==> config.mk <==
export PLATFORM = ihp-sg13g2
export DESIGN_NAME = wb_arbiter
export DESIGN_NICKNAME = d
export VERILOG_FILES = /design/src/rtl/wb_arbiter.sv
export SDC_FILE = /design/constraint.sdc
export NUM_CORES = 1
export LEC_CHECK = 0
export ABC_AREA = 0
export BUFFER_PORTS_ARGS = -buffer_cell sg13g2_buf_1
export CELL_PAD_IN_SITES_DETAIL_PLACEMENT = 1
export CELL_PAD_IN_SITES_GLOBAL_PLACEMENT = 1
export CORE_MARGIN = 20
export CORE_UTILIZATION = 49
export DETAILED_ROUTE_END_ITERATION = 8
export PLACE_DENSITY = 0.8
export SLEW_MARGIN = 10
export SYNTH_ARGS = -nofsm -noshare
export SYNTH_HDL_FRONTEND = slang
export SYNTH_SLANG_ARGS = --single-unit
==> constraint.sdc <==
create_clock -name clk -period 1.8 [get_ports clk]
set_input_delay 0.09 -clock clk [delete_from_list [all_inputs] [get_ports clk]]
set_output_delay 0.09 -clock clk [all_outputs]
set_load 0.05 [all_outputs]
==> src/rtl/wb_arbiter.sv <==
// Register-file write-port arbiter: ALU results take the port directly, load
// results wait in a small FIFO and drain whenever the ALU leaves the port idle.
module wb_arbiter #(
  parameter int DEPTH = 4
) (
  input  logic        clk,
  input  logic        rst_n,
  input  logic        alu_valid,
  input  logic [4:0]  alu_rd,
  input  logic [31:0] alu_data,
  input  logic        lsu_valid,
  output logic        lsu_ready,
  input  logic [4:0]  lsu_rd,
  input  logic [31:0] lsu_data,
  output logic        RegWrite,
  output logic [4:0]  Write_reg,
  output logic [31:0] Write_data,
  output logic [31:0] pending_mask
);

  localparam int AW = $clog2(DEPTH);
  localparam logic [AW:0] DEPTH_C = (AW+1)'(DEPTH);

  typedef struct packed {
    logic        vld;
    logic [4:0]  rd;
    logic [31:0] data;
  } entry_t;

  entry_t [DEPTH-1:0] fifo_q, fifo_d;
  logic [AW-1:0]      wptr_q, wptr_d, rptr_q, rptr_d;
  logic [AW:0]        count_q, count_d;
  logic               ready_q, ready_d;
  logic               regwrite_q, regwrite_d;
  logic [4:0]         write_reg_q, write_reg_d;
  logic [31:0]        write_data_q, write_data_d;
  logic [31:0]        pend_q, pend_d;
  logic               alu_wr, enq, pop;
  entry_t             head;

  always_comb begin
    fifo_d       = fifo_q;
    wptr_d       = wptr_q;
    rptr_d       = rptr_q;
    regwrite_d   = 1'b0;
    write_reg_d  = write_reg_q;
    write_data_d = write_data_q;
    alu_wr       = alu_valid && (alu_rd != 5'd0);
    enq          = lsu_valid && ready_q && (lsu_rd != 5'd0);
    pop          = !alu_wr && (count_q != '0);
    head         = fifo_q[rptr_q];

    if (alu_wr) begin
      regwrite_d   = 1'b1;
      write_reg_d  = alu_rd;
      write_data_d = alu_data;
      // Older queued loads to the same register must not clobber the ALU value.
      for (int i = 0; i < DEPTH; i++)
        if (fifo_q[i].rd == alu_rd) fifo_d[i].vld = 1'b0;
    end else if (pop) begin
      regwrite_d = head.vld;
      if (head.vld) begin
        write_reg_d  = head.rd;
        write_data_d = head.data;
      end
      fifo_d[rptr_q].vld = 1'b0;
      rptr_d = rptr_q + 1'b1;
    end

    // Enqueue after the squash so a same-cycle (younger) load stays valid.
    if (enq) begin
      fifo_d[wptr_q] = '{vld: 1'b1, rd: lsu_rd, data: lsu_data};
      wptr_d = wptr_q + 1'b1;
    end

    count_d = count_q + {{AW{1'b0}}, enq} - {{AW{1'b0}}, pop};
    ready_d = count_d < DEPTH_C;

    pend_d = '0;
    for (int i = 0; i < DEPTH; i++)
      if (fifo_d[i].vld) pend_d = pend_d | (32'd1 << fifo_d[i].rd);
  end

  always_ff @(posedge clk or negedge rst_n) begin
    if (!rst_n) begin
      fifo_q       <= '0;
      wptr_q       <= '0;
      rptr_q       <= '0;
      count_q      <= '0;
      ready_q      <= 1'b0;
      regwrite_q   <= 1'b0;
      write_reg_q  <= '0;
      write_data_q <= '0;
      pend_q       <= '0;
    end else begin
      fifo_q       <= fifo_d;
      wptr_q       <= wptr_d;
      rptr_q       <= rptr_d;
      count_q      <= count_d;
      ready_q      <= ready_d;
      regwrite_q   <= regwrite_d;
      write_reg_q  <= write_reg_d;
      write_data_q <= write_data_d;
      pend_q       <= pend_d;
    end
  end

  // ready_q tracks count_q < DEPTH but stays low through reset.
  assign lsu_ready    = ready_q;
  assign RegWrite     = regwrite_q;
  assign Write_reg    = write_reg_q;
  assign Write_data   = write_data_q;
  assign pending_mask = pend_q;

endmodule

==> flow_summary.yaml, run 1 <==
hold_path:
  worst_hold_path.num_cells: 2
  worst_hold_path_type: "in -> reg"
cts:
  ctsResizeCount: 0
  cts-root-to-sink-buffers: 3
  clkLatencyLatePin_ns: 0.30
  cts_tree: "done"
  clock-root-buffer: "sg13g2_buf_8"
  htree_levels: 3
  clk_pin_slew_ns: 0.03
  clock_sinks: 230
  cts_made_buffers: 38
drt:
  ant_nets: 0
  routed_via_density: 7.26
  post_drt_wl_per_cell_um: 39.8
  wirelength_um: 58300
  drc_errors: 0
  route.vias.total: 10700
  initialDrtViolationCount: 841
  firstDrtPassIters: 5
global_route:
  maximum_number_of_pins_on_one_net_before_global_route_repair: 9
  grt_pass1_wl_um: 87200
  grt_antenna_before_repair: 0
  vias_in_the_first_global_route: 10900
  global_route_total_usage_across_every_layer: 0.117
  globalRouteOverflowTotal: 0
pwr:
  internal_power_mw: 17.1
  power_frac_comb: 0.363
  peakVddDrop_mv: 11.7
  power.static_leakage_nw: 1240
  p_sw_frac: 0.312
  power-per-cell-area_nw_per_um2: 956
  power.net_switching_mw: 7.78
  clockPowerShare: 0.183
  seq_power_share: 0.455
placed_design:
  placed_cell_count: 1389
  dpl-instance-area_um2: 23800
  portBuffers: 148
  dp_hpwl_um: 41500
  place_congestion: 0.517
layout:
  layout.cell_area.non_filler_um2: 26100
  largest_reg_flops: 152
  count_of_nets_after_finishing: 1543
  synthToLayoutAreaGrowth_pct: 15.7
  n_antenna_cell: 0
  instances_no_fill: 1467
  utilization: 0.575
  share_of_layout_cells_above_drive_strength_1: 0.0627
  regMostFlops: "fifo_q"
sta:
  fanout_violations: 0
  fin_crit_sh: 0.919
  unrepaired_setup_endpoints_after_global_routing: "no"
  worst-slew-pin-transition_ns: 0.612
  slew_headroom: 0.756
  max_clock_freq_mhz: 604
  setup_tns_ns: 0
  final.min_clock_period_ns: 1.65
  hold_violations: 0
  finalSetupViolCount: 0
  report.final.slew_viol_count: 0
  fin_skew_ns: 0.0104
floorplanning:
  initial_core_util: 0.497
  coreArea_um2: 45300
  tapCellCount: 0
  die_area_um2: 64700
  io_pins: 149
  rows: 56
  chipHeight_um: 254
  die_width_um: 254
synthesis:
  post_synthesis_sequential_element_count: 230
  synth_area_leaders: "sg13g2_dfrbpq_1 50%, sg13g2_mux2_1 11%, sg13g2_mux4_1 6.4%"
  synth.avg_cell_area_um2: 19.1
  synth_fp_nets: 1257
  synth_top_flop_cell: "sg13g2_dfrbpq_1"
  post-synth-top-area-fraction: 0.500
  post_synth_instance_area_um2: 22500
  synth_top_area_cell: "sg13g2_dfrbpq_1"
  synth.distinct_cells: 38
  seq_area_frac_synth: 0.500
  synth_commonest_cells: "230 x sg13g2_dfrbpq_1, 137 x sg13g2_mux2_1, 101 x sg13g2_nand2_1"
  synthesis.yosys.warnings: 1
  postSynthCellCount: 1179
  yosys.cell_count.top_type: "sg13g2_dfrbpq_1"
critical_path:
  startpoint_class_of_the_critical_path: "flip-flop"
  setup.worst_path.class: "reg -> reg"
  worst-path-max-fanout: 8
  worstRegToRegCells: 8
  end_kind: "flip-flop"
  critical_path_required_ns: 1.97
  worstPathArrival_ns: 1.83
run_status:
  status: "finished, final reports clean"
job:
  max_cap_violations: 0
cell usage in the layout (no fill, tap or decap), types with 4 or more instances in the layout:
cell	Yosys	routed
sg13g2_a21o_1	21	21
sg13g2_a21oi_1	67	67
sg13g2_a221oi_1	9	9
sg13g2_a22oi_1	40	40
sg13g2_and2_1	5	5
sg13g2_buf_1	79	299
sg13g2_buf_16	2	32
sg13g2_buf_2	24	28
sg13g2_buf_8	13	13
sg13g2_dfrbpq_1	230	230
sg13g2_dlygate4sd3_1	0	34
sg13g2_inv_1	21	21
sg13g2_mux2_1	137	137
sg13g2_mux4_1	38	38
sg13g2_nand2_1	101	101
sg13g2_nand2b_1	31	31
sg13g2_nand3_1	68	68
sg13g2_nand3b_1	4	4
sg13g2_nand4_1	20	20
sg13g2_nor2_1	39	39
sg13g2_nor2b_1	41	41
sg13g2_nor3_1	29	29
sg13g2_nor4_1	17	17
sg13g2_o21ai_1	84	84
sg13g2_or2_1	10	10
sg13g2_or3_1	4	4
sg13g2_xnor2_1	5	5
sg13g2_xor2_1	16	16
worst paths after layout:
| kind | from | endpoint | slack (ns) |
|---|---|---|---|
| setup / recovery | wptr_q[1] | pending_mask[2] | 0.15 |
| min in group asynchronous | rst_n | rptr_q[0] | 0.23 |
| hold reg to reg | fifo_q[57] | fifo_q[57] | 0.32 |
| max in group asynchronous | rst_n | fifo_q[64] | 1.06 |
| setup reg to reg | wptr_q[1] | pending_mask[2] | 0.15 |
| hold / removal | lsu_data[27] | fifo_q[65] | 0.02 |
critical path, stage by stage (launching register included):
cell and delay (ns):
sg13g2_dfrbpq_1 0.23, sg13g2_nand3b_1 0.22, sg13g2_buf_2 0.15, sg13g2_nor2_1 0.15
sg13g2_a21oi_1 0.10, sg13g2_a21o_1 0.26, sg13g2_buf_1 0.18, sg13g2_a22oi_1 0.14
sg13g2_nand3_1 0.10
metrics by stage:
stage / worst slack, ns / hold WS (ns) / total power [mW]
after floorplan: 0.284 / 0.186 / 17.6
after global placement: 0.0592 / 0.244 / 19.7
after detailed placement: 0.0287 / 0.251 / 20.0
after CTS: 0.0793 / 0.00164 / 24.7
after global routing: 0.0430 / 0.00156 / 25.9
final: 0.146 / 0.0231 / 24.9
routing by layer:
layer	wire (µm)	up-vias	part of all wire	track usage
Metal3	24700	414	0.42	0.174
Metal5	90	-	0.0015	0
Metal1	-	5015	-	-
Metal2	30600	5208	0.52	0.304
Metal4	2910	14	0.050	0.00489
final cells by class:
cell class              instances  area [µm²]
clock buffers                  41        1660
clock inverters                 1        7.26
fillers                      2796       19200
inverters                      23         129
multi-input cells             805        9900
flip-flops and latches        230       11300
repair buffers                367        3100
logic make-up (layout without fill, tap and decap cells):
| logic type | count (synthesis) | after routing | share of synthesized area |
|---|---|---|---|
| AND/OR/NAND/NOR | 385 | 385 | 0.152 |
| flip-flops | 230 | 230 | 0.500 |
| AO/OA/AOI/OAI | 224 | 224 | 0.0996 |
| multiplexers | 175 | 175 | 0.175 |
| buffers and inverters | 144 | 432 | 0.0604 |
| XOR/XNOR | 21 | 21 | 0.0135 |
timing repair:
| item | CTS | global route |
|---|---|---|
| endpoints found under the hold margin | 32 | 3 |
| setup endpoints to repair | 0 | 25 |
| setup buffers | 0 | 2 |
| hold buffers | 32 | 2 |
power groups by stage:
| stage | Combinational [mW] | Sequential, mW | Clock [mW] |
|---|---|---|---|
| 5_1_grt | 9.66 | 11.5 | 4.73 |
| 4_1_cts | 8.87 | 11.3 | 4.53 |
| 2_1_floorplan | 5.81 | 11.8 | 0 |
| 6_report | 9.03 | 11.3 | 4.55 |
| 3_3_place_gp | 8.49 | 11.2 | 0 |
| 3_5_place_dp | 8.72 | 11.3 | 0 |
No activity file was read; power rests on OpenSTA's default activity.
==> run 2, diff against run 1 <==
Settings changed: CORE_ASPECT_RATIO from default to 0.75.
==> flow_summary.yaml, run 2 (synthesis gave the netlist of run 1 again) <==
layout:
  utilization: 0.581
  largest_reg_flops: 152
  n_antenna_cell: 0
  layout_commonest_cell: "sg13g2_buf_1"
  synthToLayoutAreaGrowth_pct: 15.7
  count_of_nets_after_finishing: 1546
  regMostFlops: "fifo_q"
  most-common-layout-cells: "306 x sg13g2_buf_1, 230 x sg13g2_dfrbpq_1, 137 x sg13g2_mux2_1"
  share_of_layout_cells_above_drive_strength_1: 0.0605
floorplanning:
  die_width_um: 288
  rows: 48
  tapCellCount: 0
  die_area_um2: 64900
  io_pins: 149
  chipHeight_um: 226
  coreArea_um2: 44900
  initial_core_util: 0.502
critical_path:
  end_kind: "flip-flop"
  cp_top_family: "simple AND/OR/NAND/NOR gates"
  critical_path_required_ns: 1.98
  worstRegToRegCells: 8
  critPathSlowestCell: "sg13g2_a21o_1"
  setup.worst_path.class: "reg -> reg"
  setup.reg_to_reg.worst_slack_ns: 0.15
  worstPathArrival_ns: 1.82
  crit_chain: "and2_1 > o21ai_1 > buf_1 > nor4_1 > a21o_1 > buf_1 > a22oi_1 > nand3_1"
  worst-path-max-fanout: 7
  critical-path-top-cell-by-count: "sg13g2_buf_1"
  cp_num_buf_inv: 2
  worstReg2RegEnd: "pending_mask[5]"
  cpPeakStageDelay_ns: 0.26
  regToRegStartpoint: "lsu_ready"
  startpoint_class_of_the_critical_path: "flip-flop"
  path_depth: 8
placed_design:
  place_congestion: 0.548
  dp_hpwl_um: 43400
  portBuffers: 148
pwr:
  power.static_leakage_nw: 1210
  peakVddDrop_mv: 11.3
  power-per-cell-area_nw_per_um2: 950
drt:
  drc_errors: 0
  ant_nets: 0
  firstDrtPassIters: 5
  route.vias.total: 10500
  wirelength_um: 57900
  initialDrtViolationCount: 699
  post_drt_wl_per_cell_um: 39.4
  routed_via_density: 7.11
sta:
  finalSetupViolCount: 0
  worst-slew-pin-transition_ns: 0.444
  fanout_violations: 0
  final.min_clock_period_ns: 1.65
  slew_headroom: 0.823
  fin_skew_ns: 0.0125
  setup_tns_ns: 0
  hold_violations: 0
  holdWs_ns: 0.0272
  report.final.slew_viol_count: 0
  fin_crit_sh: 0.915
  unrepaired_setup_endpoints_after_global_routing: "no"
  max_clock_freq_mhz: 607
run_status:
  status: "finished, final reports clean"
cts:
  cts_made_buffers: 38
  htree_levels: 3
  clk_pin_slew_ns: 0.03
  cts-root-to-sink-buffers: 3
  cts_tree: "done"
  clock-root-buffer: "sg13g2_buf_8"
  clock_sinks: 230
  clkLatencyLatePin_ns: 0.30
global_route:
  maximum_number_of_pins_on_one_net_before_global_route_repair: 9
  global_route_total_usage_across_every_layer: 0.115
  globalRouteOverflowTotal: 0
  grt_antenna_before_repair: 0
  vias_in_the_first_global_route: 11100
  grt_pass1_wl_um: 85600
hold_path:
  min_from: "lsu_data[10]"
  worst_hold_path.num_cells: 2
  worst_hold_path_type: "in -> reg"
  min_to: "fifo_q[86]"
job:
  max_cap_violations: 0
run 2: cell types whose count changed in the layout (fill, tap and decap cells not counted), sizes merged:
cell	delta
buf	+3
run 2: final cells by class:
| cell class | instances | area [µm²] |
|---|---|---|
| clock buffer | 41 | 1660 |
| sequential | 230 | 11300 |
| timing repair buffer | 370 | 3090 |
| multi-input combinational | 805 | 9900 |
| fill | 2770 | 18800 |
| clock inverter | 1 | 7.26 |
| inverter | 23 | 129 |
run 2: worst max-delay path by stage:
| stage | startpoint | endpoint |
|---|---|---|
| after floorplan | lsu_ready | pending_mask[0] |
| after global placement | lsu_ready | pending_mask[9] |
| after detailed placement | lsu_ready | pending_mask[24] |
| after CTS | lsu_ready | pending_mask[24] |
| after global routing | lsu_ready | pending_mask[5] |
| final | lsu_ready | pending_mask[5] |
run 2: what timing repair did:
action	4_1_cts	5_1_grt
endpoints found under the hold margin	32	2
endpoints found under the setup margin	0	8
setup buffers	0	1
gates resized for setup	0	1
hold buffers	32	2
run 2: metrics by stage:
stage               setup slack [ns]  total power [mW]  instances  instance area, µm²
CTS                            0.116              24.6       1467               26000
global placement               0.150              19.7       1393               23800
finish                         0.152              24.8       1470               26100
detailed placement             0.127              20.0       1393               23800
global route                  0.0246              25.7       1470               26100
floorplan                      0.284              17.6       1179               22500
run 2: where the power goes:
part	internal, mW	switching (mW)	total, mW
Clock	2.95	1.58	4.52
Combinational	3.92	5.02	8.94
Sequential	10.2	1.09	11.3
run 2: per-layer routing:
metal,routed length (µm),GRT usage,vias to the layer above
Metal5,224,0.00107,-
Metal4,1480,0.00191,15
Metal3,27300,0.194,288
Metal2,28900,0.268,5139
Metal1,-,-,5008
==> run 3, diff against run 2 <==
Settings changed: CELL_PAD_IN_SITES_DETAIL_PLACEMENT 1 to default, CELL_PAD_IN_SITES_GLOBAL_PLACEMENT 1 to default, CORE_UTILIZATION 49 to 55, PLACE_DENSITY 0.8 to 0.75.
==> flow_summary.yaml, run 3 (synthesis gave the netlist of run 1 again) <==
layout:
  largest_reg_flops: 152
  layout_commonest_cell: "sg13g2_buf_1"
  count_of_nets_after_finishing: 1535
  fillerInstances: 1795
  regMostFlops: "fifo_q"
  utilization: 0.656
  most-common-layout-cells: "294 x sg13g2_buf_1, 230 x sg13g2_dfrbpq_1, 137 x sg13g2_mux2_1"
  synthToLayoutAreaGrowth_pct: 15.5
  layout.cell_area.non_filler_um2: 26000
  n_antenna_cell: 0
  share_of_layout_cells_above_drive_strength_1: 0.0617
critical_path:
  regToRegStartpoint: "wptr_q[1]"
  setup.worst_path.class: "reg -> reg"
  worstReg2RegEnd: "pending_mask[24]"
  worst-path-max-fanout: 8
  critical_path_required_ns: 1.96
  worstPathArrival_ns: 1.90
  end_kind: "flip-flop"
  cp-startpoint: "wptr_q[1]"
  setup.reg_to_reg.worst_slack_ns: 0.06
  crit_end: "pending_mask[24]"
  crit_chain: "nand3b_1 > buf_1 > nor3_1 > a22oi_1 > or2_1 > a21o_1 > nand4_1"
  critPathSlowestCell: "sg13g2_nor3_1"
  worstRegToRegCells: 7
  cpPeakStageDelay_ns: 0.36
  startpoint_class_of_the_critical_path: "flip-flop"
sta:
  finalSetupViolCount: 0
  setup_tns_ns: 0
  report.final.slew_viol_count: 0
  fin_skew_ns: 0.0133
  worst-slew-pin-transition_ns: 0.648
  holdWs_ns: 0.0303
  max_clock_freq_mhz: 575
  fin_crit_sh: 0.967
  final.min_clock_period_ns: 1.74
  hold_violations: 0
  slew_headroom: 0.741
  fanout_violations: 0
  unrepaired_setup_endpoints_after_global_routing: "no"
floorplanning:
  die_area_um2: 58900
  coreArea_um2: 39700
  tapCellCount: 0
  rows: 45
  io_pins: 149
  chipHeight_um: 215
  initial_core_util: 0.568
  die_width_um: 274
cts:
  clk_pin_slew_ns: 0.03
  cts_tree: "done"
  ctsResizeCount: 0
  htree_levels: 3
  clock-root-buffer: "sg13g2_buf_8"
  cts-root-to-sink-buffers: 3
  cts_made_buffers: 38
  cts.repair_timing.setup_buffer_count: 0
  clkLatencyLatePin_ns: 0.30
  post_cts_hold_buffer_count: 32
  clock_sinks: 230
drt:
  route.vias.total: 10300
  wirelength_um: 50900
  ant_nets: 0
  initialDrtViolationCount: 803
  drc_errors: 0
  post_drt_wl_per_cell_um: 34.9
  firstDrtPassIters: 5
  routed_via_density: 7.07
hold_path:
  worst_hold_path.num_cells: 2
  worst_hold_path_type: "in -> reg"
global_route:
  grt_antenna_before_repair: 0
  global_route_total_usage_across_every_layer: 0.112
  grt_pass1_wl_um: 76600
  globalRouteOverflowTotal: 0
  maximum_number_of_pins_on_one_net_before_global_route_repair: 9
  vias_in_the_first_global_route: 10600
pwr:
  power-per-cell-area_nw_per_um2: 939
  total_power_mw: 24.4
  peakVddDrop_mv: 14.9
  power.static_leakage_nw: 1060
placed_design:
  portBuffers: 148
  place_congestion: 0.610
  dpl-instance-area_um2: 23800
  dp_hpwl_um: 38800
run_status:
  status: "finished, final reports clean"
job:
  max_cap_violations: 0
[run 3: worst max-delay path, delay by kind of cell, from the launching register on]
kind,cells,cell delay [ns]
DFF,1,0.24
and+or+nand+nor,4,0.86
buffers and inverters,1,0.21
AOI/OAI and AO/OA,2,0.30
[run 3: cell type report]
class / count / area [µm²] / share of cell area
clock buffers: 41 / 1660 / 0.0639
clock inverters: 1 / 7.26 / 0.000279
inverters: 23 / 129 / 0.00495
multi-input cells: 805 / 9900 / 0.381
flip-flops and latches: 230 / 11300 / 0.433
repair buffers: 359 / 3050 / 0.117
[run 3: stage by stage]
step / setup slack [ns] / instances
4_1_cts: 0.156 / 1458
3_5_place_dp: 0.116 / 1384
2_1_floorplan: 0.284 / 1179
5_1_grt: 0.0107 / 1459
3_3_place_gp: 0.154 / 1384
6_report: 0.0598 / 1459
[run 3: report_power, final]
group	internal [mW]	switching, mW
clock	2.95	1.52
sequential	10.2	0.981
combinational	3.93	4.85
total	17.1	7.35
[run 3: worst min-delay path by stage]
stage | from | endpoint | slack (ns)
2_1_floorplan | rst_n | RegWrite | 0.19
3_3_place_gp | alu_data[7] | Write_data[7] | 0.25
3_5_place_dp | alu_data[25] | Write_data[25] | 0.25
4_1_cts | lsu_data[8] | fifo_q[46] | 0.00005
5_1_grt | lsu_data[16] | fifo_q[130] | 0.0009
6_report | lsu_data[14] | fifo_q[90] | 0.03
[run 3: routing by layer]
metal / vias up / track usage / wire length (µm)
Metal3: 408 / 0.196 / 24500
Metal1: 4993 / - / -
Metal4: 44 / 0.00165 / 1960
Metal2: 4871 / 0.252 / 23700
Metal5: - / 0.00322 / 707
